This run uses the IHP SG13G2 PDK with a modified .lib file. The gates' delay, capacitance and power values were changed, so the results differ from those of the original IHP SG13G2. The other PDK files (.lef, .gds, wire RC) are unchanged.

<file path="src/rtl/key_ctrl.sv">
// key_ctrl -- front-panel key conditioner feeding the LED blink stage.
//
// Synchronises one raw active-low push-button into sys_clk, debounces it,
// classifies each press as short or long, and maintains the two control
// values consumed by the blinker: a blink-rate select stepped by short
// presses and an LED enable toggled by long presses.
//
// Parameters
//   DEBOUNCE_CYC  stable-input cycles before the debounced level changes
//   LONG_CYC      cycles of debounced hold before a press counts as long
//
// Ports
//   sys_clk      in   system clock
//   sys_rst_n    in   asynchronous active-low reset
//   key_n        in   raw button, asynchronous, 0 = pressed
//   key_level    out  debounced level, 1 = pressed
//   short_press  out  one-cycle pulse on release of a short press
//   long_press   out  one-cycle pulse when a hold reaches LONG_CYC
//   rate_sel     out  blink-rate select, steps modulo 4 on short presses
//   led_en       out  LED enable, toggles on long presses (1 after reset)
module key_ctrl #(
  parameter int DEBOUNCE_CYC = 540000,
  parameter int LONG_CYC     = 27000000
) (
  input  logic       sys_clk,
  input  logic       sys_rst_n,
  input  logic       key_n,
  output logic       key_level,
  output logic       short_press,
  output logic       long_press,
  output logic [1:0] rate_sel,
  output logic       led_en
);

  localparam int DB_W   = (DEBOUNCE_CYC > 1) ? $clog2(DEBOUNCE_CYC) : 1;
  localparam int HOLD_W = (LONG_CYC > 1) ? $clog2(LONG_CYC) : 1;

  localparam logic [DB_W-1:0]   DB_LAST   = DB_W'(DEBOUNCE_CYC - 1);
  localparam logic [HOLD_W-1:0] HOLD_LAST = HOLD_W'(LONG_CYC - 1);

  typedef enum logic [1:0] {
    IDLE,
    PRESSED,
    LONG
  } state_t;

  // Two-flop synchroniser; both flops rest at 1 (released) out of reset.
  logic sync1_q, sync2_q;
  logic s;

  // Debounce state
  logic [DB_W-1:0] db_cnt_q, db_cnt_d;
  logic            level_q,  level_d;

  // Press FSM state and registered outputs
  state_t            state_q;
  logic [HOLD_W-1:0] hold_cnt_q;
  logic              short_q, long_q;
  logic [1:0]        rate_q;
  logic              led_q;

  always_ff @(posedge sys_clk or negedge sys_rst_n) begin
    if (!sys_rst_n) begin
      sync1_q <= 1'b1;
      sync2_q <= 1'b1;
    end else begin
      sync1_q <= key_n;
      sync2_q <= sync1_q;
    end
  end

  assign s = ~sync2_q;

  // Any disagreement must persist for DEBOUNCE_CYC consecutive cycles; a
  // single sample agreeing with the current level restarts the count.
  always_comb begin
    db_cnt_d = '0;
    level_d  = level_q;
    if (s != level_q) begin
      if (db_cnt_q == DB_LAST) begin
        level_d = s;
      end else begin
        db_cnt_d = db_cnt_q + DB_W'(1);
      end
    end
  end

  always_ff @(posedge sys_clk or negedge sys_rst_n) begin
    if (!sys_rst_n) begin
      db_cnt_q <= '0;
      level_q  <= 1'b0;
    end else begin
      db_cnt_q <= db_cnt_d;
      level_q  <= level_d;
    end
  end

  // Press classification. Release is tested before the long threshold so a
  // release landing on the last hold cycle is still a short press. The hold
  // counter stops at LONG_CYC-1 and therefore never wraps.
  always_ff @(posedge sys_clk or negedge sys_rst_n) begin
    if (!sys_rst_n) begin
      state_q    <= IDLE;
      hold_cnt_q <= '0;
      short_q    <= 1'b0;
      long_q     <= 1'b0;
      rate_q     <= 2'd0;
      led_q      <= 1'b1;
    end else begin
      short_q <= 1'b0;
      long_q  <= 1'b0;
      case (state_q)
        IDLE: begin
          if (level_q) begin
            state_q    <= PRESSED;
            hold_cnt_q <= '0;
          end
        end
        PRESSED: begin
          if (!level_q) begin
            short_q <= 1'b1;
            rate_q  <= rate_q + 2'd1;
            state_q <= IDLE;
          end else if (hold_cnt_q == HOLD_LAST) begin
            long_q  <= 1'b1;
            led_q   <= ~led_q;
            state_q <= LONG;
          end else begin
            hold_cnt_q <= hold_cnt_q + HOLD_W'(1);
          end
        end
        LONG: begin
          if (!level_q) begin
            state_q <= IDLE;
          end
        end
        default: state_q <= IDLE;
      endcase
    end
  end

  assign key_level   = level_q;
  assign short_press = short_q;
  assign long_press  = long_q;
  assign rate_sel    = rate_q;
  assign led_en      = led_q;

endmodule

</file>
<file path="config.mk">
export PLATFORM = ihp-sg13g2
export DESIGN_NAME = key_ctrl
export DESIGN_NICKNAME = d
export VERILOG_FILES = /design/src/rtl/key_ctrl.sv
export SDC_FILE = /design/constraint.sdc
export NUM_CORES = 1
export LEC_CHECK = 0
export ABC_AREA = 1
export BUFFER_PORTS_ARGS = -buffer_cell sg13g2_buf_2
export CAP_MARGIN = 0
export CORE_MARGIN = 20
export CORE_UTILIZATION = 56
export CTS_BUF_LIST = sg13g2_buf_8
export DETAILED_ROUTE_END_ITERATION = 10
export LIB_FILES = /design/modified/sg13g2_stdcell_typ_1p20V_25C.lib
export PLACE_DENSITY_LB_ADDON = 0.05
export RECOVER_POWER = 100
export SLEW_MARGIN = 20
export SYNTH_ARGS = -nofsm -noshare
export SYNTH_HDL_FRONTEND = slang
export SYNTH_SLANG_ARGS = --single-unit
</file>
<file path="constraint.sdc">
create_clock -name sys_clk -period 1.43 [get_ports sys_clk]
set_input_delay 0.286 -clock sys_clk [delete_from_list [all_inputs] [get_ports sys_clk]]
set_output_delay 0.286 -clock sys_clk [all_outputs]
set_load 0.02 [all_outputs]
</file>
<file path="ihp-sg13g2_excerpts/config.mk">
# From ihp-sg13g2/config.mk (excerpt)
# The design's config.mk overrides what is set with ?=.
export DONT_USE_CELLS += \
sg13g2_lgcp_1 \
sg13g2_sighold \
sg13g2_slgcp_1 \
sg13g2_dfrbp_2
export IO_PLACER_V ?= Metal2
export IO_PLACER_H ?= Metal3
export CORE_MARGIN ?= 17.5
export PLACE_DENSITY ?= 0.65
export MIN_ROUTING_LAYER    ?= Metal2
export MAX_ROUTING_LAYER    ?= Metal5
</file>
<file path="ihp-sg13g2_excerpts/tech.lef">
# From ihp-sg13g2/lef/sg13g2_tech.lef (excerpt)
LAYER Metal2
  TYPE ROUTING ;
  DIRECTION VERTICAL ;
  PITCH 0.48 ;
  WIDTH 0.20 ;
END Metal2
LAYER Metal3
  TYPE ROUTING ;
  DIRECTION HORIZONTAL ;
  PITCH 0.42 ;
  WIDTH 0.20 ;
END Metal3
LAYER Metal4
  TYPE ROUTING ;
  DIRECTION VERTICAL ;
  PITCH 0.48 ;
  WIDTH 0.20 ;
END Metal4
LAYER Metal5
  TYPE ROUTING ;
  DIRECTION HORIZONTAL ;
  PITCH 0.42 ;
  WIDTH 0.20 ;
END Metal5
# From ihp-sg13g2/lef/sg13g2_stdcell.lef (excerpt)
SITE CoreSite
  CLASS CORE ;
  SIZE 0.48 BY 3.78 ;
END CoreSite
</file>
<file path="ihp-sg13g2_excerpts/setRC.tcl">
# From ihp-sg13g2/setRC.tcl (excerpt)
# kohm/um and pF/um, for estimates until the routed wires are extracted.
set_layer_rc -layer Metal2 -resistance 2.53519E-03 -capacitance 1.69121E-04
set_layer_rc -layer Metal3 -resistance 1.54329E-03 -capacitance 1.82832E-04
set_layer_rc -layer Metal4 -resistance 6.31424E-04 -capacitance 1.66454E-04
set_layer_rc -layer Metal5 -resistance 6.84051E-04 -capacitance 8.57431E-05
set_wire_rc -signal -resistance 2.07259E-03 -capacitance 1.73072E-04
set_wire_rc -clock -resistance 2.48603E-03 -capacitance 1.44812E-04
</file>
<file path="ihp-sg13g2_excerpts/modified/cells.lib">
/* modified .lib: these are not the original PDK's values */
/* An excerpt, not the whole library; the values are the modified ones that the flow read. It holds,
   for a selection of cell families, the type with the most instances after synthesis of run 1. It
   also covers part of the worst setup path after layout of run 1. Some of that path's arcs have
   their delay table, with only the index points near the path's slews and loads. The other tables
   are samples, cut to their first index points. Other cells, attributes and tables are omitted. */
/* /design/modified/sg13g2_stdcell_typ_1p20V_25C.lib (modified) */
library (sg13g2_stdcell_typ_1p20V_25C) {
  delay_model : table_lookup;
  capacitive_load_unit (1,pf);
  leakage_power_unit : "1pW";
  time_unit : "1ns";
  voltage_unit : "1V";
  input_threshold_pct_fall : 50;
  input_threshold_pct_rise : 50;
  nom_voltage : 1.2;
  output_threshold_pct_fall : 50;
  output_threshold_pct_rise : 50;
  slew_lower_threshold_pct_fall : 20;
  slew_lower_threshold_pct_rise : 20;
  slew_upper_threshold_pct_fall : 80;
  slew_upper_threshold_pct_rise : 80;
  power_lut_template (POWER_7x7ds1) {
    variable_1 : input_transition_time;
    variable_2 : total_output_net_capacitance;
  }
  lu_table_template (TIMING_DELAY_7x7ds1) {
    variable_1 : input_net_transition;
    variable_2 : total_output_net_capacitance;
  }
  power_lut_template (passive_POWER_7x1ds1) {
    variable_1 : input_transition_time;
  }
  cell (sg13g2_a21oi_1) {
    area : 9.072;
    cell_leakage_power : 98.4502;
    pin (Y) {
      direction : "output";
      function : "!((A1*A2)+B1)";
      timing () {
        related_pin : "A1";
        timing_sense : negative_unate;
        timing_type : combinational;
        cell_rise (TIMING_DELAY_7x7ds1) {
          index_1 ("0.0186, 0.0966, 0.174");
          index_2 ("0.001, 0.0234, 0.039");
          values ( \
            "0.041281, 0.157259, 0.236488", \
            "0.0639301, 0.185823, 0.265425", \
            "0.0763282, 0.209838, 0.290453" \
          );
        }
      }
    }
    pin (A1) {
      direction : "input";
      capacitance : 0.00295364;
    }
    pin (A2) {
      direction : "input";
      capacitance : 0.0029885;
    }
    pin (B1) {
      direction : "input";
      capacitance : 0.00282072;
    }
  }
  cell (sg13g2_and2_1) {
    area : 9.072;
    cell_leakage_power : 246.322;
    pin (X) {
      direction : "output";
      function : "(A*B)";
      timing () {
        related_pin : "A";
        timing_sense : positive_unate;
        timing_type : combinational;
        cell_rise (TIMING_DELAY_7x7ds1) {
          index_1 ("0.0186, 0.0966, 0.174");
          index_2 ("0.001, 0.0234");
          values ( \
            "0.078231, 0.159397", \
            "0.116215, 0.198529", \
            "0.141141, 0.22443" \
          );
        }
      }
    }
    pin (A) {
      direction : "input";
      capacitance : 0.00284767;
    }
    pin (B) {
      direction : "input";
      capacitance : 0.00284045;
    }
  }
  cell (sg13g2_buf_1) {
    area : 7.2576;
    cell_leakage_power : 91.5631;
    pin (X) {
      direction : "output";
      function : "A";
      timing () {
        related_pin : "A";
        timing_sense : positive_unate;
        timing_type : combinational;
        cell_rise (TIMING_DELAY_7x7ds1) {
          index_1 ("0.0186, 0.0966");
          index_2 ("0.001, 0.0234");
          values ( \
            "0.0482099, 0.111856", \
            "0.0804851, 0.144751" \
          );
        }
      }
    }
    pin (A) {
      direction : "input";
      capacitance : 0.00219549;
    }
  }
  cell (sg13g2_dfrbpq_1) {
    area : 48.9888;
    cell_leakage_power : 602.409;
    pin (Q) {
      direction : "output";
      function : "IQ";
    }
    pin (CLK) {
      direction : "input";
      capacitance : 0.00335131;
      internal_power () {
        rise_power (passive_POWER_7x1ds1) {
          index_1 ("0.0186, 0.0966");
          values ( \
            "0.01889, 0.0182295" \
          );
        }
      }
    }
    pin (D) {
      direction : "input";
      capacitance : 0.00171774;
    }
    pin (RESET_B) {
      direction : "input";
      capacitance : 0.00615486;
    }
    ff (IQ,IQN) {
      clear : "RESET_B'";
      clocked_on : "CLK";
      next_state : "D";
    }
  }
  cell (sg13g2_dfrbpq_2) {
    area : 50.8032;
    pin (Q) {
      direction : "output";
      function : "IQ";
      timing () {
        related_pin : "CLK";
        timing_sense : non_unate;
        timing_type : rising_edge;
        cell_rise (TIMING_DELAY_7x7ds1) {
          index_1 ("0.0186, 0.0966, 0.174");
          index_2 ("0.001, 0.0468, 0.078");
          values ( \
            "0.244519, 0.349298, 0.412894", \
            "0.299341, 0.404106, 0.467654", \
            "0.336844, 0.441586, 0.505074" \
          );
        }
      }
    }
    pin (CLK) {
      direction : "input";
      capacitance : 0.00336266;
    }
    pin (D) {
      direction : "input";
      capacitance : 0.00172217;
    }
    pin (RESET_B) {
      direction : "input";
      capacitance : 0.00620817;
    }
    ff (IQ,IQN) {
      clear : "RESET_B'";
      clocked_on : "CLK";
      next_state : "D";
    }
  }
  cell (sg13g2_inv_1) {
    area : 5.4432;
    cell_leakage_power : 57.9629;
    pin (Y) {
      direction : "output";
      function : "!(A)";
      internal_power () {
        related_pin : "A";
        rise_power (POWER_7x7ds1) {
          index_1 ("0.0186, 0.0966");
          index_2 ("0.001, 0.0234");
          values ( \
            "0.00171576, 0.00220636", \
            "0.00171525, 0.00193326" \
          );
        }
      }
    }
    pin (A) {
      direction : "input";
      capacitance : 0.00289612;
    }
  }
  cell (sg13g2_inv_4) {
    area : 10.8864;
    pin (Y) {
      direction : "output";
      function : "!(A)";
      timing () {
        related_pin : "A";
        timing_sense : negative_unate;
        timing_type : combinational;
        cell_rise (TIMING_DELAY_7x7ds1) {
          index_1 ("0.0186, 0.0966");
          index_2 ("0.001, 0.0936");
          values ( \
            "0.0173784, 0.087786", \
            "0.0323086, 0.131897" \
          );
        }
      }
    }
    pin (A) {
      direction : "input";
      capacitance : 0.0113333;
    }
  }
  cell (sg13g2_mux2_1) {
    area : 18.144;
    cell_leakage_power : 335.021;
    pin (X) {
      direction : "output";
      function : "(!S*A0)+(S*A1)";
      timing () {
        related_pin : "A0";
        timing_sense : positive_unate;
        timing_type : combinational;
        cell_rise (TIMING_DELAY_7x7ds1) {
          index_1 ("0.0186, 0.0966, 0.174");
          index_2 ("0.001, 0.0234");
          values ( \
            "0.0715415, 0.135491", \
            "0.103701, 0.167952", \
            "0.125585, 0.190644" \
          );
        }
      }
    }
    pin (A0) {
      direction : "input";
      capacitance : 0.0030308;
    }
    pin (A1) {
      direction : "input";
      capacitance : 0.00314422;
    }
    pin (S) {
      direction : "input";
      capacitance : 0.00550484;
    }
  }
  cell (sg13g2_nand2_1) {
    area : 7.2576;
    cell_leakage_power : 79.6207;
    pin (Y) {
      direction : "output";
      function : "!(A*B)";
    }
    pin (A) {
      direction : "input";
      capacitance : 0.00409802;
    }
    pin (B) {
      direction : "input";
      capacitance : 0.00422893;
    }
  }
  cell (sg13g2_nand2_2) {
    area : 10.8864;
    pin (Y) {
      direction : "output";
      function : "!(A*B)";
      timing () {
        related_pin : "A";
        timing_sense : negative_unate;
        timing_type : combinational;
        cell_fall (TIMING_DELAY_7x7ds1) {
          index_1 ("0.0186, 0.0966, 0.174");
          index_2 ("0.001, 0.0468");
          values ( \
            "0.0235951, 0.109214", \
            "0.0413646, 0.144402", \
            "0.0513905, 0.174967" \
          );
        }
      }
    }
    pin (A) {
      direction : "input";
      capacitance : 0.0079401;
    }
    pin (B) {
      direction : "input";
      capacitance : 0.00811264;
    }
  }
  cell (sg13g2_nand2b_2) {
    area : 14.5152;
    pin (Y) {
      direction : "output";
      function : "!(!A_N*B)";
      timing () {
        related_pin : "A_N";
        timing_sense : positive_unate;
        timing_type : combinational;
        cell_fall (TIMING_DELAY_7x7ds1) {
          index_1 ("0.0186, 0.0966, 0.174");
          index_2 ("0.001, 0.0468");
          values ( \
            "0.0715816, 0.159998", \
            "0.104029, 0.192636", \
            "0.126258, 0.215956" \
          );
        }
      }
    }
    pin (A_N) {
      direction : "input";
      capacitance : 0.00312355;
    }
    pin (B) {
      direction : "input";
      capacitance : 0.00797424;
    }
  }
  cell (sg13g2_nand3_1) {
    area : 9.072;
    pin (Y) {
      direction : "output";
      function : "!(A*B*C)";
      timing () {
        related_pin : "A";
        timing_sense : negative_unate;
        timing_type : combinational;
        cell_fall (TIMING_DELAY_7x7ds1) {
          index_1 ("0.0186, 0.0966");
          index_2 ("0.001, 0.0234");
          values ( \
            "0.0373402, 0.153207", \
            "0.0590075, 0.184519" \
          );
        }
      }
      timing () {
        related_pin : "B";
        timing_sense : negative_unate;
        timing_type : combinational;
        cell_fall (TIMING_DELAY_7x7ds1) {
          index_1 ("0.0186, 0.0966, 0.174");
          index_2 ("0.001, 0.0234, 0.039");
          values ( \
            "0.0453176, 0.160347, 0.239397", \
            "0.0674058, 0.189605, 0.269055", \
            "0.0819714, 0.216419, 0.297256" \
          );
        }
      }
    }
    pin (A) {
      direction : "input";
      capacitance : 0.00408927;
    }
    pin (B) {
      direction : "input";
      capacitance : 0.00427348;
    }
    pin (C) {
      direction : "input";
      capacitance : 0.00423042;
    }
  }
  cell (sg13g2_nor2_1) {
    area : 7.2576;
    cell_leakage_power : 145.945;
    pin (Y) {
      direction : "output";
      function : "!(A+B)";
      internal_power () {
        related_pin : "B";
        rise_power (POWER_7x7ds1) {
          index_1 ("0.0186, 0.0966");
          index_2 ("0.001, 0.0234, 0.039");
          values ( \
            "0.00231879, 0.0027525, 0.0027551", \
            "0.0022322, 0.00248956, 0.00252643" \
          );
        }
      }
    }
    pin (A) {
      direction : "input";
      capacitance : 0.00340556;
    }
    pin (B) {
      direction : "input";
      capacitance : 0.00326935;
    }
  }
  cell (sg13g2_nor2_2) {
    area : 10.8864;
    pin (Y) {
      direction : "output";
      function : "!(A+B)";
      timing () {
        related_pin : "A";
        timing_sense : negative_unate;
        timing_type : combinational;
        cell_rise (TIMING_DELAY_7x7ds1) {
          index_1 ("0.0186, 0.0966");
          index_2 ("0.001, 0.0234");
          values ( \
            "0.0319096, 0.0860244", \
            "0.0508098, 0.110887" \
          );
        }
      }
    }
    pin (A) {
      direction : "input";
      capacitance : 0.00649972;
    }
    pin (B) {
      direction : "input";
      capacitance : 0.00627684;
    }
  }
  cell (sg13g2_o21ai_1) {
    area : 9.072;
    cell_leakage_power : 202.624;
    pin (Y) {
      direction : "output";
      function : "!((A1+A2)*B1)";
      timing () {
        related_pin : "A1";
        timing_sense : negative_unate;
        timing_type : combinational;
        cell_rise (TIMING_DELAY_7x7ds1) {
          index_1 ("0.0186, 0.0966, 0.174");
          index_2 ("0.001, 0.0234");
          values ( \
            "0.0588205, 0.196792", \
            "0.0839065, 0.225308", \
            "0.100218, 0.249713" \
          );
        }
      }
    }
    pin (A1) {
      direction : "input";
      capacitance : 0.00468645;
    }
    pin (A2) {
      direction : "input";
      capacitance : 0.00464343;
    }
    pin (B1) {
      direction : "input";
      capacitance : 0.00446139;
    }
  }
  cell (sg13g2_xnor2_1) {
    area : 14.5152;
    cell_leakage_power : 220.087;
    pin (Y) {
      direction : "output";
      function : "!(A^B)";
      timing () {
        related_pin : "A";
        timing_sense : non_unate;
        timing_type : combinational;
        cell_rise (TIMING_DELAY_7x7ds1) {
          index_1 ("0.0186, 0.0966, 0.174");
          index_2 ("0.001, 0.0234, 0.039");
          values ( \
            "0.0456927, 0.156589, 0.232131", \
            "0.0688278, 0.18361, 0.259458", \
            "0.0831996, 0.206948, 0.283452" \
          );
        }
      }
    }
    pin (A) {
      direction : "input";
      capacitance : 0.00758942;
    }
    pin (B) {
      direction : "input";
      capacitance : 0.00686922;
    }
  }
}
</file>
Results with the modified .lib:
### Cells and area after synthesis of run 1, for the excerpt's cell types

Instances and area
* nor2_1: number 57, total area 413.7 µm²
* dfrbpq_1: number 55, total area 2694.4 µm²
* inv_1: number 47, total area 255.8 µm²
* nand2_1: number 26, total area 188.7 µm²
* nand3_1: number 11, total area 99.8 µm²
* o21ai_1: number 8, total area 72.6 µm²
* a21oi_1: number 4, total area 36.3 µm²
* xnor2_1: number 2, total area 29.0 µm²
* nand2_2: number 2, total area 21.8 µm²
* buf_1: number 2, total area 14.5 µm²
* mux2_1: number 1, total area 18.1 µm²
* nor2_2: number 1, total area 10.9 µm²
* and2_1: number 1, total area 9.1 µm²
* other types (12): number 81, total area 800.1 µm²
* all cells: number 298, total area 4664.8 µm²

### Cell delays on the worst setup path of the routed design of run 1

Extracted parasitics: loads include the wires, and delays are computed at the effective capacitance, not at the whole load.

* path kind: flip-flop to flip-flop
* launch clock arrival: 0.1681 ns

Arc by arc
* dfrbpq_2: timing arc CLK -> Q, transitions rise -> rise, input wire delay 0.0000 ns, input transition 0.0310 ns, load 0.0099 pF, cell delay 0.2737 ns
* nand3_1: timing arc B -> Y, transitions rise -> fall, input wire delay 0.0001 ns, input transition 0.0506 ns, load 0.0107 pF, cell delay 0.1053 ns
* nor2_2: timing arc A -> Y, transitions fall -> rise, input wire delay 0.0001 ns, input transition 0.0939 ns, load 0.0149 pF, cell delay 0.0873 ns
* nand2_2: timing arc A -> Y, transitions rise -> fall, input wire delay 0.0002 ns, input transition 0.0686 ns, load 0.0108 pF, cell delay 0.0555 ns
* nor2_2: timing arc B -> Y, transitions fall -> rise, input wire delay 0.0001 ns, input transition 0.0482 ns, load 0.0124 pF, cell delay 0.0617 ns
* nand2_2: timing arc A -> Y, transitions rise -> fall, input wire delay 0.0002 ns, input transition 0.0572 ns, load 0.0067 pF, cell delay 0.0440 ns
* nor2_2: timing arc B -> Y, transitions fall -> rise, input wire delay 0.0000 ns, input transition 0.0366 ns, load 0.0129 pF, cell delay 0.0598 ns
* nand2_2: timing arc A -> Y, transitions rise -> fall, input wire delay 0.0001 ns, input transition 0.0576 ns, load 0.0148 pF, cell delay 0.0608 ns
* inv_4: timing arc A -> Y, transitions fall -> rise, input wire delay 0.0002 ns, input transition 0.0507 ns, load 0.0196 pF, cell delay 0.0400 ns
* nand2_2: timing arc A -> Y, transitions rise -> fall, input wire delay 0.0002 ns, input transition 0.0331 ns, load 0.0100 pF, cell delay 0.0444 ns
* nor2_2: timing arc B -> Y, transitions fall -> rise, input wire delay 0.0001 ns, input transition 0.0456 ns, load 0.0162 pF, cell delay 0.0708 ns
* nand3_1: timing arc A -> Y, transitions rise -> fall, input wire delay 0.0001 ns, input transition 0.0699 ns, load 0.0099 pF, cell delay 0.0999 ns
* nand2b_2: timing arc A_N -> Y, transitions fall -> fall, input wire delay 0.0001 ns, input transition 0.0924 ns, load 0.0160 pF, cell delay 0.1313 ns
* nor2_2: timing arc B -> Y, transitions fall -> rise, input wire delay 0.0002 ns, input transition 0.0552 ns, load 0.0081 pF, cell delay 0.0520 ns
* nor2_1: timing arc B -> Y, transitions rise -> fall, input wire delay 0.0000 ns, input transition 0.0447 ns, load 0.0036 pF, cell delay 0.0293 ns
* nor3_1: timing arc C -> Y, transitions fall -> rise, input wire delay 0.0000 ns, input transition 0.0260 ns, load 0.0026 pF, cell delay 0.0582 ns

* arrival time: 1.4438 ns
* required time: 1.4133 ns
* slack: -0.0304 ns

Results with the modified .lib:
==> impl_results.md, run 1 <==
- Status: finished with violations
- Failing checks: negative setup slack
- CP required: 1.41 ns
- Crit path DAT: 1.44 ns
- # fillers: 372
- Avg Inst Size Synth: 15.7 sq um
- Post-synth net total: 301
- Vias: 2,184
- P per Cell Area: 800 nW/um^2
- H-tree depth: 3
- Clk Latency, worst-skew pair: 0.17 ns
- Final WL: 7.47 mm
- RSZ-0062 raised after global routing: true
- Register bit total from synthesis: 55
- Slew of the pin with the lowest slew margin: 0.224 ns
- Sequential share of the synthesized area: 0.578
- Setup CP Type: flip-flop to flip-flop
- Detailed Routing Iterations Pass 1: 4
- Min-Delay Path Class: input pin to flip-flop
- Min cycle time layout: 1.46 ns
- Skew final: 0.00311 ns
- WL/cell: 19.0 um
- Final WS setup: -0.0304 ns
- Cell area after synthesis: 4660 sq um
- CP Launch Type: flip-flop
- Layout Nets: 392
- CTS clk-pin slew, worst paths: 0.03 ns
- GRT overflow: 0
- Root Buffer: buf_8
- Detailed Place HPWL: 5.26 mm
- Max Buffers Root-to-Sink: 2
- Total CTS buffers: 9
- Vias per std cell: 5.56
- Max VDD drop: 7.82 mV
- Share of post-route cells with drive strength above 1: 0.229
- Commonest non-fill, non-tap cell in the layout: buf_1
- Final slew viol count: 0
- Post-synthesis instance total: 298
- Reported leakage power: 214 nW
- Final Cycle Share: 1.02
- Tot Pwr: 4.65 mW
- Hold Path Origin: key_n
- Synth warn: 1
- Largest net degree at the start of global routing: 9
- Num tapcells: 0
- Synth Flop Type: dfrbpq_1
- Synth-to-Final Area Change: 24.8%
- Post-DRT Antenna Nets: 0
- DRC: 0
- Peak Freq: 685 MHz
- CTS tree: done
- Rel. slew slack: 0.911
- Total global routing track utilization: 0.0601
- Global placement routability congestion: 0.473
- Cell variety after synth: 25
- Max-Cap Viols: 0
- Vias in the first global route: 2,241
- Max-fanout violation count: 0
- Initial core utilization: 0.591
- 1st-iter DRT viols: 120
- Final non-filler cell total: 393
- Initial antenna violation count: 0
- First-pass GRT wire length: 12.0 mm
- Crit. End Element: flip-flop
- Die footprint: 17,200 sq um
- Most frequent cells in the layout: 74 x buf_1, 44 x nor2_1, 43 x dfrbpq_1
- # port buffers: 8
- Horiz. Die Dim: 131 um
- Clk sink count: 55
- # diodes: 0
- Crit-path max FO: 3
- Inst Count DP: 361
- Core box area: 7890 sq um
- Final Hold Fails: 0
- Worst reg2reg setup slack: -0.03 ns
- Hold Buf Count CTS: 0
- Num ports: 9
- Chip height: 131 um
- Worst Setup SP: hold_cnt_q[0]$_DFFE_PN0P_
- Reg2Reg Launch Point: hold_cnt_q[0]$_DFFE_PN0P_
- Num rows: 23
- Setup violators final: 4
layout make-up:
class,instances,area [sq um],share of cell area
Clock inverter,6,32.7,0.00561
Multi-Input combinational cell,191,1860,0.320
Timing Repair Buffer,83,691,0.119
Sequential cell,55,2720,0.467
Inverter,49,305,0.0524
Clock buffer,9,212,0.0365
sequential cells by signal, indices dropped and copies added, names as in the netlist:
register,flops
db_cnt_q,20
hold_cnt_q,25
key_level,1
led_en,1
long_press,1
rate_sel,2
short_press,1
state_q,2
sync1_q,1
sync2_q,1
synthesized netlist by cell type, types with 2 or more instances:
cell,n,area share
nor2_1,57,0.089
dfrbpq_1,55,0.58
inv_1,47,0.055
nor3_1,46,0.089
nand2_1,26,0.040
nand3_1,11,0.021
nor2b_1,10,0.019
o21ai_1,8,0.016
nand4_1,5,0.012
nor4_1,5,0.012
a21oi_1,4,0.0078
nor3_2,4,0.014
nand2b_1,3,0.0058
buf_1,2,0.0031
inv_2,2,0.0031
nand2_2,2,0.0047
xnor2_1,2,0.0062
xor2_1,2,0.0062
critical path: stages, from the launching register on:
cell and delay, ns:
dfrbpq_2 0.27, nand3_1 0.11, nor2_2 0.09, nand2_2 0.06, nor2_2 0.06, nand2_2 0.04
nor2_2 0.06, nand2_2 0.06, inv_4 0.04, nand2_2 0.04, nor2_2 0.07, nand3_1 0.10
nand2b_2 0.13, nor2_2 0.05, nor2_1 0.03, nor3_1 0.06
worst paths after layout:
| path | depth (start not counted) | endpoint |
|---|---|---|
| setup reg to reg | 15 | hold_cnt_q[24]$_DFFE_PN0P_ |
| hold reg to reg | 0 | sync2_q$_DFF_PN1_ |
| max in group asynchronous | 3 | state_q[1]$_DFFE_PN0P_ |
| min in group asynchronous | 1 | db_cnt_q[16]$_DFF_PN0_ |
| hold / removal | 2 | sync1_q$_DFF_PN1_ |
| setup / recovery | 15 | hold_cnt_q[24]$_DFFE_PN0P_ |
metal layers:
layer / track usage / wire [um] / vias up
Metal1: - / - / 1192
Metal2: 0.153 / 4090 / 952
Metal3: 0.0947 / 3210 / 40
Metal4: 0 / 171 / 0
Metal5: 0 / 0 / -
logic make-up after synthesis:
family | after synthesis | synth area share
simple gates | 172 | 0.314
mux | 1 | 0.00389
flops | 55 | 0.578
buf+inv | 52 | 0.0630
compound gates | 14 | 0.0288
xor+xnor | 4 | 0.0124
report_power, final:
part	switching, mW	internal, mW
Sequential	0.00328	3.57
Combinational	0.0353	0.0144
Clock	0.396	0.632
Total	0.435	4.22
timing repair:
action / in CTS / in global routing
setup endpoints to repair: 18 / 35
pin swaps: 2 / 22
resized for setup: 13 / 58
setup buffers: 7 / 15
stage by stage:
stage / setup WS (ns) / setup TNS [ns] / util / instance area (sq um) / hold slack [ns]
2_1_floorplan: -0.110 / -0.191 / - / 4700 / 0.273
3_3_place_gp: -0.0704 / -0.512 / 0.658 / 5190 / 0.277
3_5_place_dp: -0.0926 / -0.938 / 0.658 / 5190 / 0.279
4_1_cts: -0.00123 / -0.00123 / 0.703 / 5540 / 0.226
5_1_grt: -0.162 / -1.34 / 0.738 / 5820 / 0.226
6_report: -0.0304 / -0.0774 / 0.738 / 5820 / 0.235
(Power assumes the default switching activity.)
==> run 2: changes to the inputs <==
- CELL_PAD_IN_SITES_DETAIL_PLACEMENT: not set -> 0
- CELL_PAD_IN_SITES_GLOBAL_PLACEMENT: not set -> 1
- CORE_UTILIZATION: 56 -> 45
Results with the modified .lib:
==> run 2 against run 1 <==
  * The flow still finishes with violations (negative setup slack)
  * Wire length up 10%
  * Setup slack worse by 0.057 ns
  * First-iteration DRC count shrank 6.7%
  * Total power rose by 0.33%
  * Largest power group unchanged
==> impl_results.md, run 2 (synthesis gave the netlist of run 1 again) <==
- Clk sink count: 55 (unchanged)
- Final Hold Fails: 0 (unchanged)
- Post-DRT Antenna Nets: 0 (unchanged)
- CP Launch Type: flip-flop
- Reported leakage power: 377 nW (+76%)
- Clk Latency, worst-skew pair: 0.17 ns (about the same)
- Pre-CTS setup slack: -0.0989 ns (-0.00637 ns)
- Peak Freq: 659 MHz (-3.7%)
- Most frequent CP cell: nor2_2
- Max VDD drop: 10.4 mV (+34%)
- Initial core utilization: 0.469 (-0.123)
- Max reg flops: 25 (unchanged)
- Slew of the pin with the lowest slew margin: 0.257 ns (+0.0328 ns)
- Tot Pwr: 4.67 mW (+0.33%)
- Slowest stage delay, CP: 0.27 ns (about the same)
- Initial antenna violation count: 0 (unchanged)
- Skew final: 0.00502 ns (+0.00191 ns)
- DRC: 0 (unchanged)
- GRT overflow: 0 (unchanged)
- Commonest non-fill, non-tap cell in the layout: buf_1
- Die footprint: 20,100 sq um (+17%)
- Chip height: 142 um (+8.0%)
- Status: finished with violations
- Worst path cell trace: nand3_1 > nor2_2 > nand2_2 > nor2_2 > nand2_2 > nor2_2 > nand2_2 > inv_4 > nand2_2 > nor2_2 > nand3_1 > nand2b_2 > nor2_2 > nor2_1 > nor3_1
- P per Cell Area: 776 nW/um^2 (-2.9%)
- Cell family with most CP delay: simple AND/OR/NAND/NOR gates
- Horiz. Die Dim: 142 um (+8.0%)
- Rel. slew slack: 0.897 (-0.0131)
- RSZ-0062 raised after global routing: true
- CTS tree: done
- Detailed Routing Iterations Pass 1: 4 (unchanged)
- Largest regs: hold_cnt_q (25), db_cnt_q (20)
- Setup violators final: 16 (+12)
- Setup CP Type: flip-flop to flip-flop
- Total global routing track utilization: 0.0567 (-0.00332)
- Final WL: 8.24 mm (+10%)
- Largest net degree at the start of global routing: 9 (unchanged)
- Final WS setup: -0.0872 ns (-0.0567 ns)
- Vias per std cell: 5.51 (-0.92%)
- Failing checks: negative setup slack
- # diodes: 0 (unchanged)
- Root Buffer: buf_8
- Global placement routability congestion: 0.468 (-1.1%)
- Layout Nets: 408 (+4.1%)
- H-tree depth: 3 (unchanged)
- Crit path buffers/inverters: 1 (unchanged)
- Min cycle time layout: 1.52 ns (+0.0567 ns)
- # fillers: 564 (+52%)
- 1st-iter DRT viols: 112 (-6.7%)
- Max-Cap Viols: 0 (unchanged)
- Num ports: 9 (unchanged)
- Num tapcells: 0 (unchanged)
- Post-route setup TNS: -0.498 ns (-0.421 ns)
- Synth-to-Final Area Change: 29.0%
- Crit path DAT: 1.50 ns (+0.06 ns)
- Vias in the first global route: 2,335 (+4.2%)
- CP max stage cell: dfrbpq_1
- Top reg by flops: hold_cnt_q
- Most frequent cells in the layout: 88 x buf_1, 49 x dfrbpq_1, 45 x inv_1
- Max-fanout violation count: 0 (unchanged)
- Core box area: 9950 sq um (+26%)
- Total CTS buffers: 9 (unchanged)
- First-pass GRT wire length: 12.9 mm (+7.4%)
- Crit-path max FO: 3 (unchanged)
- WL/cell: 20.1 um (+5.9%)
- Num rows: 26 (+13%)
- Vias: 2,252 (+3.1%)
- CP required: 1.42 ns (about the same)
- Hold WS: 0.231 ns (-0.00390 ns)
- Share of post-route cells with drive strength above 1: 0.220 (-0.00896)
- Min-Delay Path Class: input pin to flip-flop
- CTS clk-pin slew, worst paths: 0.03 ns (about the same)
- Final slew viol count: 0 (unchanged)
- Crit. End Element: flip-flop
- Final Cycle Share: 1.06 (+0.0397)
- Detailed Place HPWL: 5.76 mm (+9.6%)
- Max Buffers Root-to-Sink: 2 (unchanged)
- # port buffers: 8 (unchanged)
- Hold Buf Count CTS: 0 (unchanged)
==> run 2: layout make-up <==
type,instances,area (sq um),share of cell area
clock inverters,6,32.7,0.00543
multi-input cells,191,1890,0.314
flip-flops and latches,55,2710,0.450
repair buffers,99,869,0.144
clock buffers,9,212,0.0353
inverters,49,310,0.0516
==> run 2: per-layer routing <==
layer	part of all wire	GRT usage	wire length, um	vias to the layer above
Metal3	0.46	0.0964	3790	36
Metal1	-	-	-	1230
Metal2	0.52	0.135	4310	986
Metal5	0	0	0	-
Metal4	0.017	0	138	0
==> run 2: power breakdown <==
part           internal, mW  switching (mW)
logic                0.0150          0.0365
clock network         0.633           0.411
registers              3.57         0.00323
total                  4.22           0.451
==> run 2: worst paths after layout <==
check	to	slack, ns	from	cells past startpoint
max	hold_cnt_q[24]$_DFFE_PN0P_	-0.09	hold_cnt_q[0]$_DFFE_PN0P_	15
min	sync1_q$_DFF_PN1_	0.23	key_n	2
max reg2reg	hold_cnt_q[24]$_DFFE_PN0P_	-0.09	hold_cnt_q[0]$_DFFE_PN0P_	15
min reg2reg	sync2_q$_DFF_PN1_	0.30	sync1_q$_DFF_PN1_	0
max in group asynchronous	hold_cnt_q[4]$_DFFE_PN0P_	0.38	sys_rst_n	3
min in group asynchronous	long_press$_DFF_PN0_	0.48	sys_rst_n	1
==> run 2: what timing repair did <==
item	4_1_cts	5_1_grt
endpoints found under the hold margin	0	0
endpoints found under the setup margin	11	33
setup buffers	15	20
pin swaps	4	18
resized for setup	15	61
==> run 2: through the flow <==
stage          utilization  cells  cell area (sq um)
2_1_floorplan            -    298               4700
3_3_place_gp         0.527    370               5240
3_5_place_dp         0.527    370               5240
4_1_cts              0.568    400               5660
5_1_grt              0.604    409               6020
6_report             0.604    409               6020
==> run 3: changes to the inputs <==
- RECOVER_POWER: 100 -> 50
Results with the modified .lib:
==> run 3 against run 2 <==
  * Combinational power up 0.8%
  * The run still ends with negative setup slack unresolved
  * Maximum frequency up 0.12%
  * Sequential share of layout area down 0.19 points
  * Final area up 0.42%
  * Clock-buffer cell count unchanged
  * Non-clock buffer count unchanged
  * Global-route usage unchanged
  * Critical path type unchanged
  * Critical path depth unchanged
  * Hold slack better by 0.0018 ns
==> impl_results.md, run 3 (synthesis gave the netlist of run 1 again) <==
- Status: finished with violations
- Failing checks: negative setup slack
- Worst path cell trace: nand3_1 > nor2_2 > nand2_2 > nor2_2 > nand2_2 > nor2_2 > nand2_2 > inv_4 > nand2_2 > nor2_2 > nand3_1 > nand2b_2 > nor2_2 > nor2_1 > nor3_1
- Commonest non-fill, non-tap cell in the layout: buf_1
- Num ports: 9 (unchanged)
- Final non-filler cell total: 409 (unchanged)
- Setup CP Type: flip-flop to flip-flop
- DP Area: 5240 sq um (unchanged)
- Sequential cell area: 2710 sq um (unchanged)
- Final instance area: 6040 sq um (+0.42%)
- Post-DRT Antenna Nets: 0 (unchanged)
- Num rows: 26 (unchanged)
- Hold Buf Count CTS: 0 (unchanged)
- Final Cycle Share: 1.06 (-0.00126)
- Final Hold Fails: 0 (unchanged)
- Final WL: 8.23 mm (about the same)
- DRC: 0 (unchanged)
- Hold Path End: sync1_q$_DFF_PN1_
- Final slew viol count: 0 (unchanged)
- Hold path cells: 2 (unchanged)
- CTS clk-pin slew, worst paths: 0.03 ns (about the same)
- Share of post-route cells with drive strength above 1: 0.247 (+0.0269)
- Skew final: 0.00480 ns (-0.000216 ns)
- CTS tree: done
- Max-Cap Viols: 0 (unchanged)
- Multi-input logic area: 1900 sq um (+0.58%)
- Peak Freq: 660 MHz (+0.12%)
- P per Cell Area: 772 nW/um^2 (-0.51%)
- Inst Count DP: 370 (unchanged)
- Reg2Reg Launch Point: hold_cnt_q[0]$_DFFE_PN0P_
- Initial antenna violation count: 0 (unchanged)
- Top reg by flops: hold_cnt_q
- Detailed Routing Iterations Pass 1: 4 (unchanged)
- Crit. End Element: flip-flop
- Max Buffers Root-to-Sink: 2 (unchanged)
- Synth-to-Final Area Change: 29.5%
- Horiz. Die Dim: 142 um (unchanged)
- Slowest stage delay, CP: 0.27 ns (about the same)
- Clk Latency, worst-skew pair: 0.17 ns (about the same)
- Crit path buffers/inverters: 1 (unchanged)
- Final core utilization: 0.607 (+0.00255)
- CP Launch Type: flip-flop
- GRT overflow: 0 (unchanged)
- Hold WS: 0.233 ns (+0.00185 ns)
- # diodes: 0 (unchanged)
- WL/cell: 20.1 um (about the same)
- H-tree depth: 3 (unchanged)
- Post-route setup TNS: -0.318 ns (+0.180 ns)
- Cell family with most CP delay: simple AND/OR/NAND/NOR gates
- Total CTS buffers: 9 (unchanged)
- Pre-CTS setup slack: -0.0989 ns (unchanged)
- First-pass GRT wire length: 12.9 mm (unchanged)
- Max-fanout violation count: 0 (unchanged)
- CP required: 1.41 ns (about the same)
- Crit path DAT: 1.50 ns (about the same)
- Num tapcells: 0 (unchanged)
- Total global routing track utilization: 0.0567 (unchanged)
- Die footprint: 20,100 sq um (unchanged)
- Reported leakage power: 377 nW (-0.21%)
- Min cycle time layout: 1.52 ns (-0.00180 ns)
- Most frequent cells in the layout: 80 x buf_1, 49 x dfrbpq_1, 45 x inv_1
- Reg2Reg Depth: 15 (unchanged)
- Wl on Metal2: 4.24 mm (-1.6%)
- CP max stage cell: dfrbpq_1
- Most frequent CP cell: nor2_2
- Min-Delay Path Class: input pin to flip-flop
- Root Buffer: buf_8
- Layout Nets: 408 (unchanged)
- Vias: 2,245 (-0.31%)
- Core box area: 9950 sq um (unchanged)
- Hold Path Origin: key_n
- Largest regs: hold_cnt_q (25), db_cnt_q (20)
- Tot Pwr: 4.67 mW (about the same)
- Chip height: 142 um (unchanged)
- Metal4 WL: 193 um (+40%)
- Max reg flops: 25 (unchanged)
- Vias in the first global route: 2,335 (unchanged)
- Final WS setup: -0.0854 ns (+0.00180 ns)
- Rel. slew slack: 0.897 (about the same)
- Slew of the pin with the lowest slew margin: 0.258 ns (+0.000548 ns)
- Clk sink count: 55 (unchanged)
- Largest net degree at the start of global routing: 9 (unchanged)
- Metal3 wire length: 3.80 mm (+0.26%)
- Crit-path max FO: 3 (unchanged)
- R2r endpoint: hold_cnt_q[24]$_DFFE_PN0P_
- # port buffers: 8 (unchanged)
- 1st-iter DRT viols: 107 (-4.5%)
- Worst reg2reg setup slack: -0.09 ns (about the same)
- Vias per std cell: 5.49 (-0.31%)
- Max VDD drop: 8.93 mV (-14%)
- Initial core utilization: 0.469 (unchanged)
- Global placement routability congestion: 0.468 (unchanged)
- # fillers: 560 (-0.71%)
- Detailed Place HPWL: 5.76 mm (unchanged)
- Setup violators final: 8 (-8)
- RSZ-0062 raised after global routing: true
## run 3: what timing repair did
action | CTS | global route
setup buffers | 15 | 20
gates resized for setup | 15 | 61
endpoints found under the setup margin | 11 | 33
pin swaps | 4 | 18
## run 3: worst max-delay path by stage
stage / slack [ns] / startpoint / endpoint / cells past startpoint
6_report: -0.09 / hold_cnt_q[0]$_DFFE_PN0P_ / hold_cnt_q[24]$_DFFE_PN0P_ / 15
5_1_grt: -0.24 / hold_cnt_q[0]$_DFFE_PN0P_ / hold_cnt_q[24]$_DFFE_PN0P_ / 15
4_1_cts: -0.05 / db_cnt_q[2]$_DFF_PN0_ / db_cnt_q[19]$_DFF_PN0_ / 11
3_5_place_dp: -0.1 / hold_cnt_q[0]$_DFFE_PN0P_ / hold_cnt_q[17]$_DFFE_PN0P_ / 14
3_3_place_gp: -0.05 / hold_cnt_q[0]$_DFFE_PN0P_ / hold_cnt_q[17]$_DFFE_PN0P_ / 14
2_1_floorplan: -0.11 / db_cnt_q[0]$_DFF_PN0_ / db_cnt_q[19]$_DFF_PN0_ / 11
## run 3: metal layers
layer	vias up	global-route usage	share of wire
Metal1	1232	-	-
Metal2	978	0.135	0.51
Metal3	35	0.0964	0.46
Metal4	0	0	0.023
Metal5	-	0	0
## run 3: report_power, final
| group | total [mW] | internal, mW | switching (mW) |
|---|---|---|---|
| clock network | 1.04 | 0.633 | 0.407 |
| registers | 3.57 | 3.57 | 0.00323 |
| logic | 0.0520 | 0.0154 | 0.0366 |
## run 3: cell type report
type	count	area share
flip-flops and latches	55	0.448
multi-input cells	191	0.314
repair buffers	99	0.146
clock inverters	6	0.00541
clock buffers	9	0.0351
inverters	49	0.0514
